$ cat config.mk
export PLATFORM = ihp-sg13g2
export DESIGN_NAME = fetch_sequencer
export DESIGN_NICKNAME = d
export VERILOG_FILES = /design/src/rtl/fetch_sequencer.sv
export SDC_FILE = /design/constraint.sdc
export NUM_CORES = 1
export LEC_CHECK = 0
export BUFFER_PORTS_ARGS = -buffer_cell sg13g2_buf_2
export CORE_AREA = 24 24 87 90
export DETAILED_ROUTE_END_ITERATION = 8
export DIE_AREA = 0 0 111 114
export GPL_TIMING_DRIVEN = 0
export PLACE_DENSITY = 0.62
export SYNTH_ARGS = -nofsm -noshare
export SYNTH_HDL_FRONTEND = slang
export SYNTH_SLANG_ARGS = --single-unit
$ cat constraint.sdc
create_clock -name clk -period 1.9 [get_ports clk]
set_input_delay 0.475 -clock clk [delete_from_list [all_inputs] [get_ports clk]]
set_output_delay 0.475 -clock clk [all_outputs]
set_load 0.02 [all_outputs]
$ cat src/rtl/fetch_sequencer.sv
// fetch_sequencer: program sequencer for the 4-bit CPU.
// The sequencer owns the PC and drives the address of a combinational instruction ROM.
// It latches each instruction and resolves NOP/JMP/JZ/HLT by itself.
// Every other opcode goes to the datapath over a valid/ready handshake.
// Optional build macro SINGLE_STEP_EN adds a 'step' input and a STEP_WAIT
// state, so that one instruction runs per step pulse.
module fetch_sequencer #(
    parameter logic [3:0] HLT_OP = 4'b1111,
    parameter logic [3:0] JMP_OP = 4'b1000,
    parameter logic [3:0] JZ_OP  = 4'b1001,
    parameter logic [3:0] NOP_OP = 4'b0000
) (
    input  logic       clk,
    input  logic       rst_n,
    input  logic       run,
    output logic [3:0] imem_addr,
    input  logic [7:0] imem_instr,
    input  logic       zero_flag,
    output logic       exec_valid,
    output logic [3:0] exec_op,
    output logic [3:0] exec_operand,
    input  logic       exec_ready,
    output logic       busy,
    output logic       halted
`ifdef SINGLE_STEP_EN
    ,
    input  logic       step
`endif
);

    typedef enum logic [2:0] {
        IDLE      = 3'd0,
        FETCH     = 3'd1,
        DECODE    = 3'd2,
        EXEC      = 3'd3,
        HALT      = 3'd4
`ifdef SINGLE_STEP_EN
        ,
        STEP_WAIT = 3'd5
`endif
    } state_t;

    // After each instruction completes, the sequencer moves to this state.
    // In single-step builds it parks in STEP_WAIT. Otherwise it goes straight back to FETCH.
`ifdef SINGLE_STEP_EN
    localparam state_t RESUME = STEP_WAIT;
`else
    localparam state_t RESUME = FETCH;
`endif

    state_t     state;
    logic [3:0] pc;
    logic [7:0] ir;

    // The ROM address is the PC register itself. The datapath fields mirror the IR.
    assign imem_addr    = pc;
    assign exec_op      = ir[7:4];
    assign exec_operand = ir[3:0];

    // Status flags are decoded only from the state flop, so they never see a combinational input path.
    assign halted = (state == HALT);
    assign busy   = (state != IDLE) && (state != HALT);

    // Sequencer FSM: PC, IR, state and the exec_valid handshake flag.
    always_ff @(posedge clk or negedge rst_n) begin
        if (!rst_n) begin
            state      <= IDLE;
            pc         <= 4'h0;
            ir         <= 8'h00;
            exec_valid <= 1'b0;
        end else begin
            // NOTE: sequential state uses non-blocking (<=) assignments only.
            // Every register in this block then sees the pre-edge values of the others.
            case (state)
                IDLE: begin
                    if (run) begin
                        state <= FETCH;
                    end
                end

                FETCH: begin
                    ir    <= imem_instr;
                    state <= DECODE;
                end

                DECODE: begin
                    if (ir[7:4] == HLT_OP) begin
                        state <= HALT;
                    end else if (ir[7:4] == JMP_OP) begin
                        pc    <= ir[3:0];
                        state <= RESUME;
                    end else if (ir[7:4] == JZ_OP) begin
                        pc    <= zero_flag ? ir[3:0] : pc + 4'd1;
                        state <= RESUME;
                    end else if (ir[7:4] == NOP_OP) begin
                        pc    <= pc + 4'd1;
                        state <= RESUME;
                    end else begin
                        exec_valid <= 1'b1;
                        state      <= EXEC;
                    end
                end

                EXEC: begin
                    // The stall has no bound: this state holds until the datapath takes the instruction.
                    if (exec_valid && exec_ready) begin
                        exec_valid <= 1'b0;
                        pc         <= pc + 4'd1;
                        state      <= RESUME;
                    end
                end

                HALT: begin
                    state <= HALT;
                end

`ifdef SINGLE_STEP_EN
                STEP_WAIT: begin
                    if (step) begin
                        state <= FETCH;
                    end
                end
`endif

                default: begin
                    exec_valid <= 1'b0;
                    state      <= IDLE;
                end
            endcase
        end
    end

endmodule

==> results of run 1 <==
## layer usage
metal | vias up | track usage | wire, um
Metal5 | - | 0 | 0
Metal2 | 285 | 0.09333 | 1707
Metal3 | 8 | 0.05257 | 1236
Metal4 | 0 | 0 | 81
Metal1 | 383 | - | -
## worst max path at each step
| stage | from | endpoint | slack [ns] | cells after the start |
|---|---|---|---|---|
| floorplan | exec_ready | imem_addr[0]$_DFFE_PN0P_ | 0.85 | 5 |
| finish | state[1]$_DFFE_PN0P_ | halted | 0.50 | 5 |
| CTS | state[1]$_DFFE_PN0P_ | halted | 0.49 | 5 |
| detailed placement | zero_flag | imem_addr[3]$_DFFE_PN0P_ | 0.59 | 8 |
| global placement | exec_ready | imem_addr[0]$_DFFE_PN0P_ | 0.73 | 6 |
| global route | state[1]$_DFFE_PN0P_ | halted | 0.43 | 5 |
## final cells by class
type | count | area share
Timing Repair Buffer | 33 | 0.1579
Inverter | 6 | 0.01887
Sequential cell | 16 | 0.4290
Buffer | 4 | 0.03674
Multi-Input combinational cell | 60 | 0.3327
Clock buffer | 5 | 0.02483
## cells in the mapped netlist (2+ instances only)
| cell type | instances | area share |
|---|---|---|
| nand4_1 | 4 | 0.029 |
| nand2_1 | 11 | 0.053 |
| dfrbpq_1 | 16 | 0.52 |
| o21ai_1 | 11 | 0.067 |
| buf_4 | 3 | 0.029 |
| nand2b_1 | 4 | 0.024 |
| inv_1 | 5 | 0.018 |
| nand3_1 | 3 | 0.018 |
| a21oi_1 | 10 | 0.061 |
| nor2_1 | 3 | 0.015 |
| mux2_1 | 7 | 0.085 |
| and2_1 | 2 | 0.012 |
| nand2_2 | 2 | 0.015 |
## power groups by stage
stage | clock network, mW | logic [mW] | registers [mW]
6_report | 0.124 | 0.574 | 0.758
5_1_grt | 0.139 | 0.631 | 0.779
4_1_cts | 0.127 | 0.584 | 0.762
3_5_place_dp | 0 | 0.580 | 0.768
3_3_place_gp | 0 | 0.563 | 0.763
2_1_floorplan | 0 | 0.320 | 0.824
## worst max-delay path, cell delays in order, from the launching register on
cell,delay [ns]
dfrbpq_1,0.19
buf_4,0.08
buf_1,0.13
nor2_1,0.12
and2_1,0.11
buf_2,0.10
## per-stage QoR
step                setup slack, ns  std cells  instance area (um^2)  hold WS [ns]
floorplan                    0.8463         86                  1493        0.3155
CTS                          0.4891        124                  1827        0.3028
finish                       0.5015        124                  1827        0.2955
global route                 0.4293        124                  1827        0.3137
detailed placement           0.5919        119                  1782        0.2901
global placement             0.7346        113                  1738        0.2829
## sequential cells by signal (all words and copies together) (netlist names)
| signal | cells |
|---|---|
| imem_addr | 4 |
| ir | 8 |
| state | 3 |
| exec_valid | 1 |
## cell families after synthesis
group | Yosys count | share of synthesized area
flip-flops | 16 | 0.5249
multiplexers | 7 | 0.08505
AND/OR/NAND/NOR | 32 | 0.1944
AO/OA/AOI/OAI | 21 | 0.1276
buffers and inverters | 10 | 0.06804
## cell usage in the layout (no fill, tap or decap), types with 3 or more instances in the layout
master	instances
o21ai_1	11
buf_2	32
a21oi_1	10
nand2_1	11
nor2_1	3
nand2b_1	4
buf_4	3
mux2_1	7
nand4_1	4
buf_1	6
inv_1	5
nand3_1	3
dfrbpq_1	16
==> out/metrics.yaml, run 1 <==
synth:
  syn_avg_cell_area_um2: 17.36
  seq_area_frac_synth: 0.5249
  ys_seq_elements: 16
  synthCells: 86
  yosys.cell_types.count: 18
  synthFlopType: "dfrbpq_1"
  syn_nets: 99
  synth_warnings: 1
  syn-cell-area_mm2: 0.001493
timing:
  maxSlewViolCount: 0
  setup_tns_ns: 0
  rsz0062_at_grt: "no"
  max_slew_margin: 0.9087
  fmax_mhz: 715.0
  post-route-period-util: 0.7361
  post-route-min-period_ns: 1.399
  setup_viol: 0
  fanout_violations: 0
  skew_ns: 0.006786
  final-hold-violation-count: 0
  worstMarginPinSlew_ns: 0.2290
detailed_routing:
  dr.first_iter.drc_count: 38
  avgViaCountPerCell: 5.452
  ant_nets: 0
  wirelength_um: 3025
  dr.pass1.iters: 4
  vias: 676
  routedWlPerCell_um: 24.40
  drc: 0
clock_tree:
  clock_latency_ns: 0.18
  root_buffer: "buf_2"
  ctsResizeCount: 0
  clk_path_buf_depth: 2
  ctsHoldBuffers: 0
  postCtsSetupRepairBufs: 0
  htreeDepth: 2
  clkSinkCount: 16
  clkTransAtPathRegs_ns: 0.05
  numCtsBuffers: 5
  cts_tree: "done"
cells_and_area:
  num_antenna_cells: 0
  areaGrowthSynthToFinish_pct: 22.36
  nets: 139
  final_core_util: 0.4804
  n_fill_cell: 229
  regArea_um2: 783.8
  drive_above_1_share: 0.3306
  multiInputGateArea_um2: 607.8
placed_design:
  gp_congestion: 0.5053
  dp_hpwl_um: 2440
  io_buffer_count: 27
pwr:
  leakage_nw: 133.2
  seqPwrFrac: 0.520
  switching_share: 0.3195
  power_frac_comb: 0.395
  pwr-share-clk: 0.085
  p_switching_uw: 465.2
  power_density_mw_per_mm2: 796.8
  intPower_uw: 990.6
  vdd_drop_max_v: 0.006423
  total_power_mw: 1.456
worst_setup_path:
  crit_arrival_ns: 0.92
  critPathMaxFanout: 8
  crit_type: "reg2out"
  start_kind: "register"
  ff2ff_setup_slack_ns: 0.65
  reg2reg_depth: 9
  r2r_start: "state[2]$_DFFE_PN0P_"
  reg2reg_to: "imem_addr[0]$_DFFE_PN0P_"
  worstPathRequired_ns: 1.42
  critPathCaptureType: "output pin"
worst_hold_path:
  hold_start: "imem_addr[3]$_DFFE_PN0P_"
  worstHoldEndpoint: "imem_addr[3]$_DFFE_PN0P_"
  hold_class: "reg2reg"
  min_path_cells: 2
global_route:
  antenna_found_initial: 0
  grt_max_degree: 9
  grt_first_pass_wirelength_um: 4629
  grt_pass1_vias: 717
  track_usage: 0.03509
  overflow: 0
die:
  die_height_um: 114
  tap_cells: 0
  num_rows: 16
  core_area_mm2: 0.003803
  dieWidth_um: 111
  io_pins: 28
  die_area_mm2: 0.01265
  start_util: 0.3927
outcome:
  outcome: "complete, no violations"
flow_run:
  maxCapViolCount: 0
No activity file was read; power rests on OpenSTA's default activity.
==> run 2, diff against run 1 <==
--- a/config.mk
+++ b/config.mk
@@ -5,12 +5,13 @@
 export SDC_FILE = /design/constraint.sdc
 export NUM_CORES = 1
 export LEC_CHECK = 0
+export ABC_AREA = 1
 export BUFFER_PORTS_ARGS = -buffer_cell sg13g2_buf_2
 export CORE_AREA = 24 24 87 90
 export DETAILED_ROUTE_END_ITERATION = 8
 export DIE_AREA = 0 0 111 114
 export GPL_TIMING_DRIVEN = 0
-export PLACE_DENSITY = 0.62
+export PLACE_DENSITY = 0.66
 export SYNTH_ARGS = -nofsm -noshare
 export SYNTH_HDL_FRONTEND = slang
 export SYNTH_SLANG_ARGS = --single-unit
==> constraint.sdc (replaced) <==
create_clock -name clk -period 1.16 [get_ports clk]
set_input_delay 0.29 -clock clk [delete_from_list [all_inputs] [get_ports clk]]
set_output_delay 0.29 -clock clk [all_outputs]
set_load 0.02 [all_outputs]
==> out/metrics.yaml, run 2 <==
outcome:
  outcome: "complete, no violations"
synth:
  syn-cell-area_mm2: 0.001580
  syn_avg_cell_area_um2: 14.91
  synth_compound_area_frac: 0.03444
  synth_top_area_share: 0.4960
  synth_most_common_cell: "nand2_1"
  synthFlopType: "dfrbpq_1"
  synthCells: 106
  synth-simple-area-share: 0.3238
  synth_comb_area_leader: "simple AND/OR/NAND/NOR gates"
  synth_warnings: 1
  synth-xor-area-share: 0.01837
  synth_mux_area_frac: 0.06889
  syn_nets: 119
  synthTopCellsByArea: "dfrbpq_1 50%, nand2_1 15%, mux2_1 6.9%"
  yosys.area.top_type: "dfrbpq_1"
  yosys.cell_types.count: 19
  synthTopCellsByCount: "32 x nand2_1, 16 x dfrbpq_1, 13 x nor2_1"
  seq_area_frac_synth: 0.4960
  ys_seq_elements: 16
placed_design:
  dp_slack_ns: 0.09897
  gp_congestion: 0.4976
  dp_cells: 136
  dp_hpwl_um: 2532
  io_buffer_count: 27
timing:
  rsz0062_at_grt: "no"
  post-route-min-period_ns: 1.060
  setup_tns_ns: 0
  max_slew_margin: 0.9059
  fanout_violations: 0
  maxSlewViolCount: 0
  fmax_mhz: 943.4
  final-hold-violation-count: 0
  worstMarginPinSlew_ns: 0.2361
  setup_viol: 0
  post-route-period-util: 0.9138
  skew_ns: 0.005862
  whs_ns: 0.2677
  setup_slack_ns: 0.09999
cells_and_area:
  final_common_cell: "buf_2"
  nets: 156
  layout_common_cells: "32 x buf_2, 31 x nand2_1, 16 x dfrbpq_1"
  drive_above_1_share: 0.2979
  largest_reg_flops: 8
  top_register: "ir"
  fin_cells: 141
  areaGrowthSynthToFinish_pct: 19.98
  num_antenna_cells: 0
die:
  die_height_um: 114
  tap_cells: 0
  core_area_mm2: 0.003803
  num_rows: 16
  io_pins: 28
  start_util: 0.4156
  dieWidth_um: 111
  die_area_mm2: 0.01265
worst_setup_path:
  crit_type: "reg2out"
  start_kind: "register"
  critPathCaptureType: "output pin"
  crit_arrival_ns: 0.77
  worstPathRequired_ns: 0.87
  critPathMaxFanout: 5
pwr:
  power_density_mw_per_mm2: 1393
  total_power_mw: 2.641
  vdd_drop_max_v: 0.01269
  leakage_nw: 127.9
clock_tree:
  numCtsBuffers: 5
  postCtsSetupRepairBufs: 0
  htreeDepth: 2
  clock_latency_ns: 0.19
  cts_tree: "done"
  root_buffer: "buf_2"
  clkTransAtPathRegs_ns: 0.05
  clkSinkCount: 16
  clk_path_buf_depth: 2
detailed_routing:
  routedWlPerCell_um: 22.51
  dr.pass1.iters: 4
  avgViaCountPerCell: 5.355
  dr.first_iter.drc_count: 24
  drc: 0
  vias: 755
  ant_nets: 0
  wirelength_um: 3174
global_route:
  antenna_found_initial: 0
  grt_max_degree: 9
  overflow: 0
  grt_first_pass_wirelength_um: 5119
  track_usage: 0.03837
  grt_pass1_vias: 820
flow_run:
  maxCapViolCount: 0
worst_hold_path:
  hold_class: "in2async"
==> run 2: repair_timing <==
action	4_1_cts	5_1_grt
hold buffers	0	0
setup endpoints to repair	0	1
resized for setup	0	1
endpoints found under the hold margin	0	0
==> run 2: per-stage QoR <==
| stage | util | instance area [um^2] |
|---|---|---|
| CTS | 0.4976 | 1892 |
| global route | 0.4986 | 1896 |
| global placement | 0.4800 | 1825 |
| detailed placement | 0.4857 | 1847 |
| floorplan | - | 1580 |
| finish | 0.4986 | 1896 |
==> run 2: layout make-up <==
| type | count | area [um^2] |
|---|---|---|
| Buffer | 2 | 29.03 |
| Clock buffer | 5 | 45.36 |
| Fill cell | 232 | 1907 |
| Inverter | 10 | 63.50 |
| Multi-Input combinational cell | 78 | 707.6 |
| Sequential cell | 16 | 783.8 |
| Timing Repair Buffer | 30 | 266.7 |
==> run 2: logic make-up (layout without fill, tap and decap cells) <==
kind of cell / Yosys count / count (layout)
AOI/OAI and AO/OA: 6 / 6
and+or+nand+nor: 64 / 64
xor gates and xnor gates: 2 / 2
buffers and inverters: 12 / 47
muxes: 6 / 6
DFF: 16 / 16
==> run 2: power by group <==
group | internal (mW) | switching [mW]
sequential | 1.13 | 0.160
clock | 0.0853 | 0.126
combinational | 0.500 | 0.639
total | 1.72 | 0.924
==> run 2: path summary, 6_finish.rpt <==
| path | depth (start not counted) | from | slack (ns) | endpoint |
|---|---|---|---|---|
| max reg2reg | 5 | state[2]$_DFFE_PN0P_ | 0.17 | ir[6]$_DFFE_PN0P_ |
| max | 4 | state[0]$_DFFE_PN0P_ | 0.1 | halted |
| min in group clk | 3 | imem_instr[7] | 0.28 | ir[7]$_DFFE_PN0P_ |
| min | 1 | rst_n | 0.27 | imem_addr[3]$_DFFE_PN0P_ |
| max in group asynchronous | 3 | rst_n | 0.32 | ir[7]$_DFFE_PN0P_ |
| min reg2reg | 2 | exec_valid$_DFFE_PN0P_ | 0.32 | exec_valid$_DFFE_PN0P_ |
==> run 2: routing by layer <==
layer / global-route usage / vias to the layer above / wire (um)
Metal3: 0.07076 / 9 / 1633
Metal4: 0 / 0 / 49
Metal1: - / 422 / -
Metal5: 0 / - / 0
Metal2: 0.08407 / 324 / 1491
==> run 2: worst max-delay path, stage by stage, from the launching register on <==
cell and delay (ns):
dfrbpq_1 0.21, inv_1 0.06, nand2_2 0.08, nor2_1 0.10, buf_2 0.13
==> run 3, diff against run 2 <==
--- a/config.mk
+++ b/config.mk
@@ -5,13 +5,12 @@
 export SDC_FILE = /design/constraint.sdc
 export NUM_CORES = 1
 export LEC_CHECK = 0
-export ABC_AREA = 1
 export BUFFER_PORTS_ARGS = -buffer_cell sg13g2_buf_2
 export CORE_AREA = 24 24 87 90
 export DETAILED_ROUTE_END_ITERATION = 8
 export DIE_AREA = 0 0 111 114
 export GPL_TIMING_DRIVEN = 0
-export PLACE_DENSITY = 0.66
+export PLACE_DENSITY = 0.64
 export SYNTH_ARGS = -nofsm -noshare
 export SYNTH_HDL_FRONTEND = slang
 export SYNTH_SLANG_ARGS = --single-unit
==> out/metrics.yaml, run 3 (synthesis results as in run 1) <==
detailed_routing:
  vias: 696
  ant_nets: 0
  dr.pass1.iters: 4
  routedWlPerCell_um: 24.61
  avgViaCountPerCell: 5.524
  dr.first_iter.drc_count: 56
  drc: 0
  wirelength_um: 3101
timing:
  fanout_violations: 0
  post-route-min-period_ns: 1.075
  maxSlewViolCount: 0
  max_slew_margin: 0.9114
  skew_ns: 0.005787
  final-hold-violation-count: 0
  setup_viol: 0
  fmax_mhz: 930.4
  setup_tns_ns: 0
  worstMarginPinSlew_ns: 0.2220
  whs_ns: 0.2655
  post-route-period-util: 0.9266
worst_setup_path:
  r2r_start: "state[1]$_DFFE_PN0P_"
  reg2reg_to: "imem_addr[3]$_DFFE_PN0P_"
  worstSetupPathDepth: 5
  path_buf_inv: 3
  cp-startpoint: "state[1]$_DFFE_PN0P_"
  max_stage_delay_ns: 0.19
  critPathMaxFanout: 8
  worstPathRequired_ns: 0.87
  crit_type: "reg2out"
  slowest_stage: "dfrbpq_1"
  crit_end: "halted"
  path_cells: "buf_4 > buf_8 > nor2_2 > and2_1 > buf_2"
  ff2ff_setup_slack_ns: 0.10
  crit_family: "buffers and inverters"
  crit_arrival_ns: 0.78
  critPathCaptureType: "output pin"
  start_kind: "register"
  reg2reg_depth: 9
cells_and_area:
  final_common_cell: "buf_2"
  fin_cells: 126
  layout_common_cells: "33 x buf_2, 15 x dfrbpq_1, 11 x nand2_1, 11 x o21ai_1, 10 x a21oi_1"
  num_antenna_cells: 0
  largest_reg_flops: 8
  drive_above_1_share: 0.3730
  top_register: "ir"
  areaGrowthSynthToFinish_pct: 26.49
  design_area_mm2: 0.001889
  nets: 141
  n_fill_cell: 236
clock_tree:
  numCtsBuffers: 5
  ctsHoldBuffers: 0
  clk_path_buf_depth: 2
  htreeDepth: 2
  clock_latency_ns: 0.18
  clkTransAtPathRegs_ns: 0.05
  root_buffer: "buf_2"
  cts_tree: "done"
  clkSinkCount: 16
pwr:
  vdd_drop_max_v: 0.008681
  seqPwrFrac: 0.507
  power_density_mw_per_mm2: 1300
  pwr-share-clk: 0.083
  power_frac_comb: 0.410
  intPower_mw: 1.671
  p_switching_uw: 784.0
  switching_share: 0.3194
  leakage_nw: 128.7
  total_power_mw: 2.455
die:
  num_rows: 16
  dieWidth_um: 111
  start_util: 0.3927
  core_area_mm2: 0.003803
  tap_cells: 0
  die_height_um: 114
  die_area_mm2: 0.01265
  io_pins: 28
global_route:
  grt_first_pass_wirelength_um: 4752
  grt_pass1_vias: 732
  antenna_found_initial: 0
  overflow: 0
  track_usage: 0.03624
  grt_max_degree: 9
placed_design:
  placed_cell_area_mm2: 0.001782
  dp_cells: 119
  gp_congestion: 0.4875
  dp_hpwl_um: 2483
  io_buffer_count: 27
outcome:
  outcome: "complete, no violations"
worst_hold_path:
  hold_class: "in2reg"
flow_run:
  maxCapViolCount: 0
-- run 3: metrics by stage --
stage | utilization | setup slack (ns)
floorplan | - | 0.2242
detailed placement | 0.4685 | -0.07298
CTS | 0.4828 | 0.003231
global route | 0.4967 | -0.0007703
global placement | 0.4571 | 0.1384
finish | 0.4967 | 0.08517
-- run 3: power by group through the flow --
stage	Combinational (mW)	Clock (mW)	Sequential (mW)
after CTS	0.978	0.208	1.25
after detailed placement	0.963	0	1.26
after global routing	1.12	0.225	1.28
final	1.01	0.204	1.24
after floorplan	0.524	0	1.35
after global placement	0.921	0	1.25
-- run 3: layer usage --
metal	vias up	track usage	routed length, um
Metal5	-	0	0
Metal2	304	0.09834	1809
Metal3	6	0.05286	1253
Metal4	0	0	38
Metal1	386	-	-
-- run 3: worst register-to-register path: stages, from the launching register on --
cell and delay [ns]:
dfrbpq_1 0.19, buf_4 0.10, buf_8 0.08, nand3b_1 0.08, nand4_1 0.08, buf_4 0.10, buf_4 0.10, nand3_1 0.08
o21ai_1 0.05, a21oi_1 0.08
-- run 3: cell type report --
cell class                 count  area (um^2)  area share
inverter                       6        34.47     0.01825
clock buffer                   5        45.36     0.02402
sequential                    16        785.6      0.4159
multi-input combinational     60        611.5      0.3237
buffer                         4        67.13     0.03554
timing repair buffer          35        344.7      0.1825
-- run 3: how the worst min path moves through the flow --
stage	from	endpoint	slack, ns	cells past startpoint
6_report	imem_instr[0]	ir[0]$_DFFE_PN0P_	0.27	3
5_1_grt	imem_instr[0]	ir[0]$_DFFE_PN0P_	0.25	3
4_1_cts	imem_instr[0]	ir[0]$_DFFE_PN0P_	0.26	3
3_5_place_dp	imem_addr[2]$_DFFE_PN0P_	imem_addr[2]$_DFFE_PN0P_	0.29	2
3_3_place_gp	imem_addr[3]$_DFFE_PN0P_	imem_addr[3]$_DFFE_PN0P_	0.29	2
2_1_floorplan	state[2]$_DFFE_PN0P_	state[0]$_DFFE_PN0P_	0.32	2
-- run 3: repair_timing --
item / CTS / global route
setup endpoints to repair: 5 / 9
pin swaps: 0 / 2
setup buffers: 0 / 2
gates resized for setup: 4 / 7
